`config.mk`:
```
export PLATFORM = ihp-sg13g2
export DESIGN_NAME = word_serializer
export DESIGN_NICKNAME = d
export VERILOG_FILES = /design/src/rtl/word_serializer.sv
export SDC_FILE = /design/constraint.sdc
export NUM_CORES = 1
export LEC_CHECK = 0
export BUFFER_PORTS_ARGS = -buffer_cell sg13g2_buf_2
export CAP_MARGIN = 30
export CORE_MARGIN = 30
export CORE_UTILIZATION = 56
export DETAILED_ROUTE_END_ITERATION = 16
export GPL_TIMING_DRIVEN = 0
export PLACE_DENSITY = 0.82
export SLEW_MARGIN = 20
export SYNTH_ARGS = -nofsm -noshare
export SYNTH_HDL_FRONTEND = slang
export SYNTH_SLANG_ARGS = --single-unit
```
`constraint.sdc`:
```
create_clock -name clk -period 1.81 [get_ports clk]
set_input_delay 0.4525 -clock clk [delete_from_list [all_inputs] [get_ports clk]]
set_output_delay 0.4525 -clock clk [all_outputs]
set_load 0.02 [all_outputs]
```
`src/rtl/word_serializer.sv`:
```
// Breaks a 32-bit word into 1..4 bytes on a valid/ready byte stream.
// Loading a new word in the same cycle the last byte leaves gives gap-free streaming.
module word_serializer #(
  parameter bit LSB_FIRST = 1'b0
) (
  input  logic        clk,
  input  logic        reset,
  input  logic        in_valid,
  input  logic [31:0] in_data,
  input  logic [2:0]  in_len,
  output logic        in_ready,
  output logic        out_valid,
  output logic [7:0]  out_data,
  output logic        out_last,
  input  logic        out_ready,
  output logic        busy,
  output logic [15:0] word_count
);

  // Handshake: a transfer happens on a rising edge when valid && ready on that
  // side; valid never waits for ready, and data/last hold while valid && !ready.
  typedef enum logic {IDLE, SEND} state_t;

  state_t      state;
  logic [31:0] word_q;
  logic [2:0]  len_q;
  logic [1:0]  idx_q;
  logic [15:0] count_q;

  logic        in_xfer;
  logic        out_xfer;
  logic [2:0]  eff_len;
  logic [1:0]  byte_sel;
  logic [7:0]  cur_byte;

  // Lengths outside 1..4 mean a full word.
  assign eff_len = (in_len == 3'd0 || in_len > 3'd4) ? 3'd4 : in_len;

  assign busy      = (state == SEND);
  assign out_valid = busy;
  assign out_last  = busy && ({1'b0, idx_q} == (len_q - 3'd1));
  assign in_ready  = !busy || (out_ready && out_last);
  assign in_xfer   = in_valid && in_ready;
  assign out_xfer  = out_valid && out_ready;

  always_comb begin
    byte_sel = LSB_FIRST ? idx_q : (2'd3 - idx_q);
    cur_byte = word_q[{byte_sel, 3'b000} +: 8];
  end

  assign out_data   = busy ? cur_byte : 8'h00;
  assign word_count = count_q;

  always_ff @(posedge clk) begin
    if (reset) begin
      state   <= IDLE;
      word_q  <= 32'h0;
      len_q   <= 3'd0;
      idx_q   <= 2'd0;
      count_q <= 16'h0;
    end else begin
      case (state)
        IDLE: begin
          if (in_xfer) begin
            word_q <= in_data;
            len_q  <= eff_len;
            idx_q  <= 2'd0;
            state  <= SEND;
          end
        end
        SEND: begin
          if (out_xfer) begin
            if (out_last) begin
              count_q <= count_q + 16'd1;
              // A coinciding input transfer reloads without leaving SEND.
              if (in_xfer) begin
                word_q <= in_data;
                len_q  <= eff_len;
                idx_q  <= 2'd0;
              end else begin
                state <= IDLE;
              end
            end else begin
              idx_q <= idx_q + 2'd1;
            end
          end
        end
        default: state <= IDLE;
      endcase
    end
  end

endmodule
```
==> flow_metrics.env, run 1 <==
export IMPL_power_density_mw_per_mm2=349
export IMPL_max_freq_ghz=0.573
export IMPL_max_slew_margin_rel=0.877
export IMPL_p_sw_mw=0.390
export IMPL_drcViolationCount=0
export IMPL_multi_input_comb_area_mm2=0.00260
export IMPL_core_area_mm2=0.00981
export IMPL_drv_slew=0
export IMPL_ys_ff_latch=54
export IMPL_fin_cells=447
export IMPL_clock_path_buffers=2
export IMPL_layout_commonest_cell="nor2b_1"
export IMPL_p_int_mw=2.03
export IMPL_cp_end_kind="flip-flop"
export IMPL_drt_iter0_markers=148
export IMPL_reg2reg_from="idx_q[0]$_SDFFE_PP0P_"
export IMPL_yosysTopAreaCell="dfrbpq_1"
export IMPL_ys_warn_count=1
export IMPL_die_area_mm2=0.0257
export IMPL_crit_path_max_fanout=8
export IMPL_grt_max_degree=9
export IMPL_final_period_utilization=0.964
export IMPL_path_class="flip-flop to flip-flop"
export IMPL_fin_area_mm2=0.00693
export IMPL_cts_num_sinks=54
export IMPL_ys_seq_area_frac=0.469
export IMPL_place_hpwl_mm=9.95
export IMPL_die_h_um=160
export IMPL_rsz0062_at_grt="no"
export IMPL_dp_cells=435
export IMPL_pre_cts_ws_ps=-510
export IMPL_ir_worst_vdd_mv=3.33
export IMPL_critPathRequiredTime_ps=1920
export IMPL_ant_nets=0
export IMPL_min_path_type="flip-flop to flip-flop"
export IMPL_fin_skew_ps=6.69
export IMPL_synth_cell_types=29
export IMPL_port_buffers=65
export IMPL_cts_tree="built"
export IMPL_first_pass_iters=4
export IMPL_cts_hold_buf=0
export IMPL_netlist_instances=298
export IMPL_grt_ovfl_total=0
export IMPL_holdWs_ps=358
export IMPL_p_comb_frac=0.119
export IMPL_hp_start="word_count[4]$_SDFFE_PP0P_"
export IMPL_diodes=0
export IMPL_power_leakage_nw=221
export IMPL_nFillCells=460
export IMPL_cp_arrival_ps=1860
export IMPL_power_mw=2.42
export IMPL_antenna_found_initial=0
export IMPL_cp_start_kind="flip-flop"
export IMPL_place_area_mm2=0.00676
export IMPL_layout_setup_ws_ps=65.7
export IMPL_swShare=0.161
export IMPL_clock_tree_root_cell="buf_4"
export IMPL_start_util=0.575
export IMPL_hold_path_end="word_count[4]$_SDFFE_PP0P_"
export IMPL_synth_top_cell_area_share=0.469
export IMPL_area_growth_pct=22.9
export IMPL_seq_power_share=0.701
export IMPL_numCtsBuffers=9
export IMPL_tightest_slew_ps=307
export IMPL_synthTopCellsByArea="dfrbpq_1 47%, mux2_1 14%, nor2b_1 13%, mux4_1 5.4%, buf_16 3.2%"
export IMPL_hold_depth=2
export IMPL_clk_latency_ps=230
export IMPL_syn_area_mm2=0.00564
export IMPL_drive_gt1_frac=0.208
export IMPL_gp_congestion=0.515
export IMPL_wirelength_mm=12.1
export IMPL_status="complete, no violations"
export IMPL_cp_startpoint="idx_q[0]$_SDFFE_PP0P_"
export IMPL_post_route_min_period_ps=1740
export IMPL_drv_fanout=0
export IMPL_vias_per_cell=5.43
export IMPL_cts_clk_slew_worst_paths_ps=50
export IMPL_r2r_end="word_q[4]$_SDFFE_PP0P_"
export IMPL_layout_common_cells="79 x nor2b_1, 70 x buf_2, 54 x tiehi"
export IMPL_hold_viol_final=0
export IMPL_r2r_slack_ps=70
export IMPL_htreeDepth=3
export IMPL_clkPwrFrac=0.179
export IMPL_die_x_um=160
export IMPL_setup_viol=0
export IMPL_grt_pass1_vias=2580
export IMPL_reg2reg_depth=11
export IMPL_ioPinCount=67
export IMPL_rows=26
export IMPL_drv_cap=0
export IMPL_syn_area_per_cell_um2=18.9
export IMPL_final_seq_area_mm2=0.00265
export IMPL_num_nets_final=486
export IMPL_taps=0
export IMPL_grt_usage=0.0636
export IMPL_grt_first_pass_wirelength_mm=18.0
export IMPL_wire_per_inst_um=27.0
export IMPL_vias=2425
metal layers:
layer | up-vias | wire, µm | track usage
Metal5 | - | 0 | 0
Metal4 | 0 | 462 | 0.00573
Metal3 | 47 | 4860 | 0.0909
Metal2 | 1080 | 6750 | 0.167
Metal1 | 1298 | - | -
logic make-up after synthesis:
family          share of synthesized area
flops                               0.469
other cells                       0.00129
compound gates                     0.0277
mux                                 0.192
xor+xnor                           0.0129
buf+inv                            0.0695
simple gates                        0.228
synthesized netlist by cell type, drive strengths merged:
master,number
nor2b,80
dfrbpq,54
mux2,43
buf,20
nor2,14
inv,13
and2,9
mux4,8
nand2,8
o21ai,8
a21oi,7
nor3,7
nand4,6
xnor2,5
or4,4
nand3,3
and3,2
nor4,2
or3,2
a221oi,1
and4,1
tiehi,1
sequential cells by signal, indices dropped and copies added (netlist names):
register / count
busy: 1
idx_q: 2
len_q: 3
word_count: 16
word_q: 32
worst max-delay path, cell delays in order (launching register included):
cell and delay, ps:
dfrbpq_2 210, buf_16 80, buf_4 110, nor2b_2 70, a221oi_1 110, or3_1 190
a21oi_2 90, buf_8 90, buf_2 190, buf_16 130, buf_2 160, mux2_1 200
metrics by stage:
stage,util,setup TNS [ps]
floorplan,-,0
global placement,0.674,0
detailed placement,0.688,-14070
CTS,0.705,0
global route,0.707,0
finish,0.707,0
cell type report:
class                           instances  area share
Timing Repair Buffer                   85       0.109
Multi-Input combinational cell        210       0.375
Buffer                                 20      0.0463
Tie cell                               54      0.0565
Clock buffer                            9      0.0188
Inverter                               13      0.0102
Sequential cell                        54       0.382
Clock inverter                          2     0.00157
worst max-delay path by stage:
stage | to | depth (start not counted) | slack [ps]
finish | word_q[4]$_SDFFE_PP0P_ | 11 | 70
global route | word_q[4]$_SDFFE_PP0P_ | 11 | 9
detailed placement | word_q[5]$_SDFFE_PP0P_ | 11 | -510
CTS | out_data[4] | 5 | 40
global placement | in_ready | 6 | 250
floorplan | in_ready | 5 | 420
power groups by stage:
| stage | Combinational [mW] | Sequential [mW] | Clock, mW |
|---|---|---|---|
| floorplan | 0.202 | 1.71 | 0 |
| global placement | 0.262 | 1.72 | 0 |
| detailed placement | 0.283 | 1.72 | 0 |
| CTS | 0.286 | 1.70 | 0.447 |
| global route | 0.310 | 1.70 | 0.485 |
| finish | 0.288 | 1.70 | 0.434 |
repair_timing:
item	4_1_cts	5_1_grt
resized for setup	7	4
setup buffers	1	0
pin swaps	1	2
setup endpoints to repair	47	27
Note: power is estimated with default switching activity, not from simulation.
==> inputs of run 2 (changes only) <==
Settings changed: RECOVER_POWER set to 25.
==> run 2 against run 1 <==
Clock power is essentially flat. Critical path depth is the same. Sequential power barely moved. Maximum frequency decreased by 0.14%. Largest power group unchanged. Clock skew about the same. Hold slack got worse by 4.2 ps. Via count decreased by 0.62%. Clock-buffer cell count unchanged. Critical path type unchanged. Register-to-register slack about the same. Final cell count unchanged.
==> flow_metrics.env, run 2 (synthesis results as in run 1) <==
export IMPL_status="complete, no violations"
export IMPL_top_register="word_q"
export IMPL_cts_num_sinks=54
export IMPL_grt_max_degree=9
export IMPL_cts_clk_slew_worst_paths_ps=50
export IMPL_gp_congestion=0.515
export IMPL_reg2reg_from="idx_q[0]$_SDFFE_PP0P_"
export IMPL_numCtsBuffers=9
export IMPL_crit_path_max_fanout=8
export IMPL_largest_reg_flops=32
export IMPL_port_buffers=65
export IMPL_die_h_um=160
export IMPL_area_growth_pct=22.3
export IMPL_drv_cap=0
export IMPL_cp_end_kind="flip-flop"
export IMPL_core_area_mm2=0.00981
export IMPL_pre_cts_ws_ps=-510
export IMPL_drive_gt1_frac=0.168
export IMPL_final_period_utilization=0.965
export IMPL_rsz0062_at_grt="no"
export IMPL_ir_worst_vdd_mv=3.33
export IMPL_reg2reg_depth=11
export IMPL_power_leakage_nw=221
export IMPL_ioPinCount=67
export IMPL_die_area_mm2=0.0257
export IMPL_max_slew_margin_rel=0.879
export IMPL_drcViolationCount=0
export IMPL_drt_iter0_markers=147
export IMPL_critPathRequiredTime_ps=1920
export IMPL_slowest_delay_ps=210
export IMPL_vias=2410
export IMPL_wire_per_inst_um=27.0
export IMPL_drv_fanout=0
export IMPL_fin_setup_tns_ps=0
export IMPL_worst_path_stages=11
export IMPL_clock_path_buffers=2
export IMPL_cp_startpoint="idx_q[0]$_SDFFE_PP0P_"
export IMPL_grt_ovfl_total=0
export IMPL_endpoint="word_q[4]$_SDFFE_PP0P_"
export IMPL_r2r_slack_ps=60
export IMPL_path_class="flip-flop to flip-flop"
export IMPL_clock_tree_root_cell="buf_4"
export IMPL_antenna_found_initial=0
export IMPL_place_hpwl_mm=9.95
export IMPL_max_freq_ghz=0.572
export IMPL_dp_cells=435
export IMPL_cp_start_kind="flip-flop"
export IMPL_rows=26
export IMPL_fin_cells=447
export IMPL_power_density_mw_per_mm2=350
export IMPL_layout_commonest_cell="nor2b_1"
export IMPL_grt_first_pass_wirelength_mm=18.0
export IMPL_first_pass_iters=4
export IMPL_taps=0
export IMPL_die_x_um=160
export IMPL_wirelength_mm=12.1
export IMPL_setup_viol=0
export IMPL_ant_nets=0
export IMPL_critPathBufInv=6
export IMPL_start_util=0.575
export IMPL_grt_pass1_vias=2580
export IMPL_diodes=0
export IMPL_post_route_min_period_ps=1750
export IMPL_drv_slew=0
export IMPL_hp_start="word_count[4]$_SDFFE_PP0P_"
export IMPL_min_path_type="flip-flop to flip-flop"
export IMPL_cp_arrival_ps=1860
export IMPL_layout_setup_ws_ps=63.2
export IMPL_path_cells="buf_16 > buf_4 > nor2b_2 > a221oi_1 > or3_1 > a21oi_2 > buf_8 > buf_2 > buf_16 > buf_2 > mux2_1"
export IMPL_grt_usage=0.0636
export IMPL_cts_hold_buf=0
export IMPL_r2r_end="word_q[4]$_SDFFE_PP0P_"
export IMPL_htreeDepth=3
export IMPL_cts_tree="built"
export IMPL_critPathSlowestCell="dfrbpq_2"
export IMPL_clk_latency_ps=230
export IMPL_vias_per_cell=5.39
export IMPL_cp_top_family="buffers and inverters"
export IMPL_num_nets_final=486
export IMPL_layout_common_cells="79 x nor2b_1, 54 x tiehi, 53 x dfrbpq_1"
export IMPL_hold_viol_final=0
export IMPL_fin_skew_ps=6.86
export IMPL_tightest_slew_ps=302
==> run 2: stage by stage <==
stage                     utilization  cell area (µm²)  power [mW]  hold slack [ps]
final                           0.703             6900        2.42              354
after global routing            0.703             6900        2.49              390
after global placement          0.674             6620        1.98              326
after detailed placement        0.688             6760        2.00              345
after CTS                       0.705             6920        2.43              358
after floorplan                     -             6030        1.91              362
==> run 2: routing by layer <==
metal | routed length [µm] | up-vias | track usage
Metal1 | - | 1299 | -
Metal3 | 4850 | 44 | 0.0909
Metal2 | 6730 | 1067 | 0.167
Metal4 | 473 | 0 | 0.00573
Metal5 | 0 | - | 0
==> run 2: report_power, final <==
| part | total, mW | internal (mW) | switching [mW] |
|---|---|---|---|
| Clock | 0.434 | 0.187 | 0.247 |
| Sequential | 1.70 | 1.67 | 0.0218 |
| Combinational | 0.287 | 0.166 | 0.122 |
==> run 2: worst min-delay path by stage <==
stage                                        to  depth (start not counted)
global route        word_count[11]$_SDFFE_PP0P_                          2
global placement     word_count[3]$_SDFFE_PP0P_                          2
detailed placement   word_count[4]$_SDFFE_PP0P_                          2
floorplan               word_q[10]$_SDFFE_PP0P_                          2
CTS                  word_count[4]$_SDFFE_PP0P_                          2
finish               word_count[4]$_SDFFE_PP0P_                          2
==> run 2: final cells by class <==
type                    instances  area, µm²
clock inverters                 2       10.9
plain buffers                  20        321
clock buffers                   9        131
tie cells                      54        392
multi-input cells             210       2600
flip-flops and latches         54       2650
inverters                      13       70.8
fillers                       466       2910
repair buffers                 85        726
==> run 2: timing repair <==
action | in CTS | in global routing
setup buffers | 1 | 0
pin swaps | 1 | 2
setup endpoints to repair | 47 | 27
resized for setup | 7 | 4
cloned | 0 | 0
==> run 2: worst min-delay path, stage by stage, from the launching register on <==
cell	delay [ps]
dfrbpq_1	210
o21ai_1	50
a21oi_1	60
==> inputs of run 3 (changes only) <==
Settings changed: CORE_ASPECT_RATIO set to 1.75, PLACE_DENSITY 0.82 to unset, PLACE_DENSITY_LB_ADDON set to 0.05.
==> run 3 against run 2 <==
Worst setup slack improved by 15 ps. Largest power group unchanged. Critical path depth down 4. Hold slack worse by 6.4 ps. Clock-buffer cell count did not move. Die area rose by 1.8%. Via count fell by 2.4%. Critical path type is now flip-flop to primary output. Sequential power barely moved. Maximum frequency grew 0.89%. First-iteration DRC count shrank 18%. Non-clock buffer count stayed put.
==> flow_metrics.env, run 3 (synthesis results as in run 1) <==
export IMPL_ir_worst_vdd_mv=2.31
export IMPL_core_area_mm2=0.00997
export IMPL_grt_ovfl_total=0
export IMPL_fin_util=0.692
export IMPL_fin_cells=447
export IMPL_path_class="flip-flop to primary output"
export IMPL_reg2reg_depth=10
export IMPL_num_nets_final=486
export IMPL_diodes=0
export IMPL_wirelength_mm=12.1
export IMPL_antenna_found_initial=0
export IMPL_clk_latency_ps=240
export IMPL_htreeDepth=3
export IMPL_pre_cts_ws_ps=-524
export IMPL_min_path_type="flip-flop to flip-flop"
export IMPL_layout_commonest_cell="nor2b_1"
export IMPL_vias_per_cell=5.26
export IMPL_vias=2353
export IMPL_ant_nets=0
export IMPL_grt_pass1_vias=2514
export IMPL_cp_end_kind="primary output"
export IMPL_largest_reg_flops=32
export IMPL_first_pass_iters=5
export IMPL_grt_max_degree=9
export IMPL_rsz0062_at_grt="no"
export IMPL_setup_viol=0
export IMPL_hold_depth=2
export IMPL_die_h_um=193
export IMPL_drt_iter0_markers=121
export IMPL_status="complete, no violations"
export IMPL_cts_num_sinks=54
export IMPL_fin_area_mm2=0.00690
export IMPL_reg2reg_from="idx_q[0]$_SDFFE_PP0P_"
export IMPL_place_hpwl_mm=10.1
export IMPL_r2r_end="word_count[5]$_SDFFE_PP0P_"
export IMPL_rows=35
export IMPL_dp_cells=435
export IMPL_drcViolationCount=0
export IMPL_holdWs_ps=348
export IMPL_taps=0
export IMPL_drive_gt1_frac=0.163
export IMPL_post_route_min_period_ps=1730
export IMPL_cts_tree="built"
export IMPL_power_density_mw_per_mm2=351
export IMPL_wire_per_inst_um=27.0
export IMPL_r2r_slack_ps=100
export IMPL_endpoint="in_ready"
export IMPL_cp_arrival_ps=1280
export IMPL_cp_startpoint="idx_q[0]$_SDFFE_PP0P_"
export IMPL_start_util=0.566
export IMPL_top_register="word_q"
export IMPL_clock_path_buffers=2
export IMPL_drv_cap=0
export IMPL_fin_setup_tns_ps=0
export IMPL_area_growth_pct=22.3
export IMPL_power_mw=2.42
export IMPL_max_freq_ghz=0.578
export IMPL_grt_usage=0.0650
export IMPL_hold_viol_final=0
export IMPL_gp_congestion=0.524
export IMPL_port_buffers=65
export IMPL_layout_common_cells="79 x nor2b_1, 54 x tiehi, 53 x dfrbpq_1"
export IMPL_grt_first_pass_wirelength_mm=18.0
export IMPL_fin_skew_ps=3.04
export IMPL_die_area_mm2=0.0262
export IMPL_drv_fanout=0
export IMPL_die_x_um=136
export IMPL_max_slew_margin_rel=0.871
export IMPL_drv_slew=0
export IMPL_ioPinCount=67
export IMPL_cp_start_kind="flip-flop"
export IMPL_crit_path_max_fanout=8
export IMPL_numCtsBuffers=9
export IMPL_clock_tree_root_cell="buf_4"
export IMPL_layout_setup_ws_ps=78.6
export IMPL_cts_clk_slew_worst_paths_ps=50
export IMPL_final_period_utilization=0.957
export IMPL_power_leakage_nw=227
export IMPL_tightest_slew_ps=324
export IMPL_place_area_mm2=0.00676
export IMPL_critPathRequiredTime_ps=1360
[run 3: routing by layer]
metal,wire [µm],track usage,vias to the layer above
Metal2,7060,0.180,1011
Metal4,424,0.00177,0
Metal5,0,0,-
Metal1,-,-,1300
Metal3,4590,0.0887,42
[run 3: power by group]
part           total (mW)  internal [mW]  switching (mW)
registers            1.69           1.67          0.0192
logic               0.290          0.166           0.124
clock network       0.439          0.187           0.252
[run 3: timing repair]
| action | in CTS | in global routing |
|---|---|---|
| pin swaps | 1 | 2 |
| setup buffers | 1 | 0 |
| hold buffers | 0 | 0 |
| gates cloned | 0 | 0 |
| endpoints found under the setup margin | 47 | 7 |
| resized for setup | 8 | 2 |
[run 3: worst max-delay path: stages (launching register included)]
cell	delay, ps
dfrbpq_2	220
buf_16	80
buf_4	130
nor2b_2	50
a221oi_1	190
or3_1	170
nand2_1	80
buf_2	120
[run 3: area by class of cell]
| class | count | area (µm²) |
|---|---|---|
| clock inverter | 2 | 10.9 |
| inverter | 13 | 70.8 |
| clock buffer | 9 | 131 |
| fill | 501 | 3070 |
| sequential | 54 | 2650 |
| tie | 54 | 392 |
| buffer | 20 | 321 |
| multi-input combinational | 210 | 2600 |
| timing repair buffer | 85 | 729 |
[run 3: how the worst min path moves through the flow]
stage / start / end / slack, ps
2_1_floorplan: word_q[10]$_SDFFE_PP0P_ / word_q[10]$_SDFFE_PP0P_ / 360
3_3_place_gp: word_count[3]$_SDFFE_PP0P_ / word_count[3]$_SDFFE_PP0P_ / 330
3_5_place_dp: word_count[3]$_SDFFE_PP0P_ / word_count[3]$_SDFFE_PP0P_ / 340
4_1_cts: word_count[3]$_SDFFE_PP0P_ / word_count[3]$_SDFFE_PP0P_ / 350
5_1_grt: word_count[3]$_SDFFE_PP0P_ / word_count[3]$_SDFFE_PP0P_ / 370
6_report: word_count[3]$_SDFFE_PP0P_ / word_count[3]$_SDFFE_PP0P_ / 350
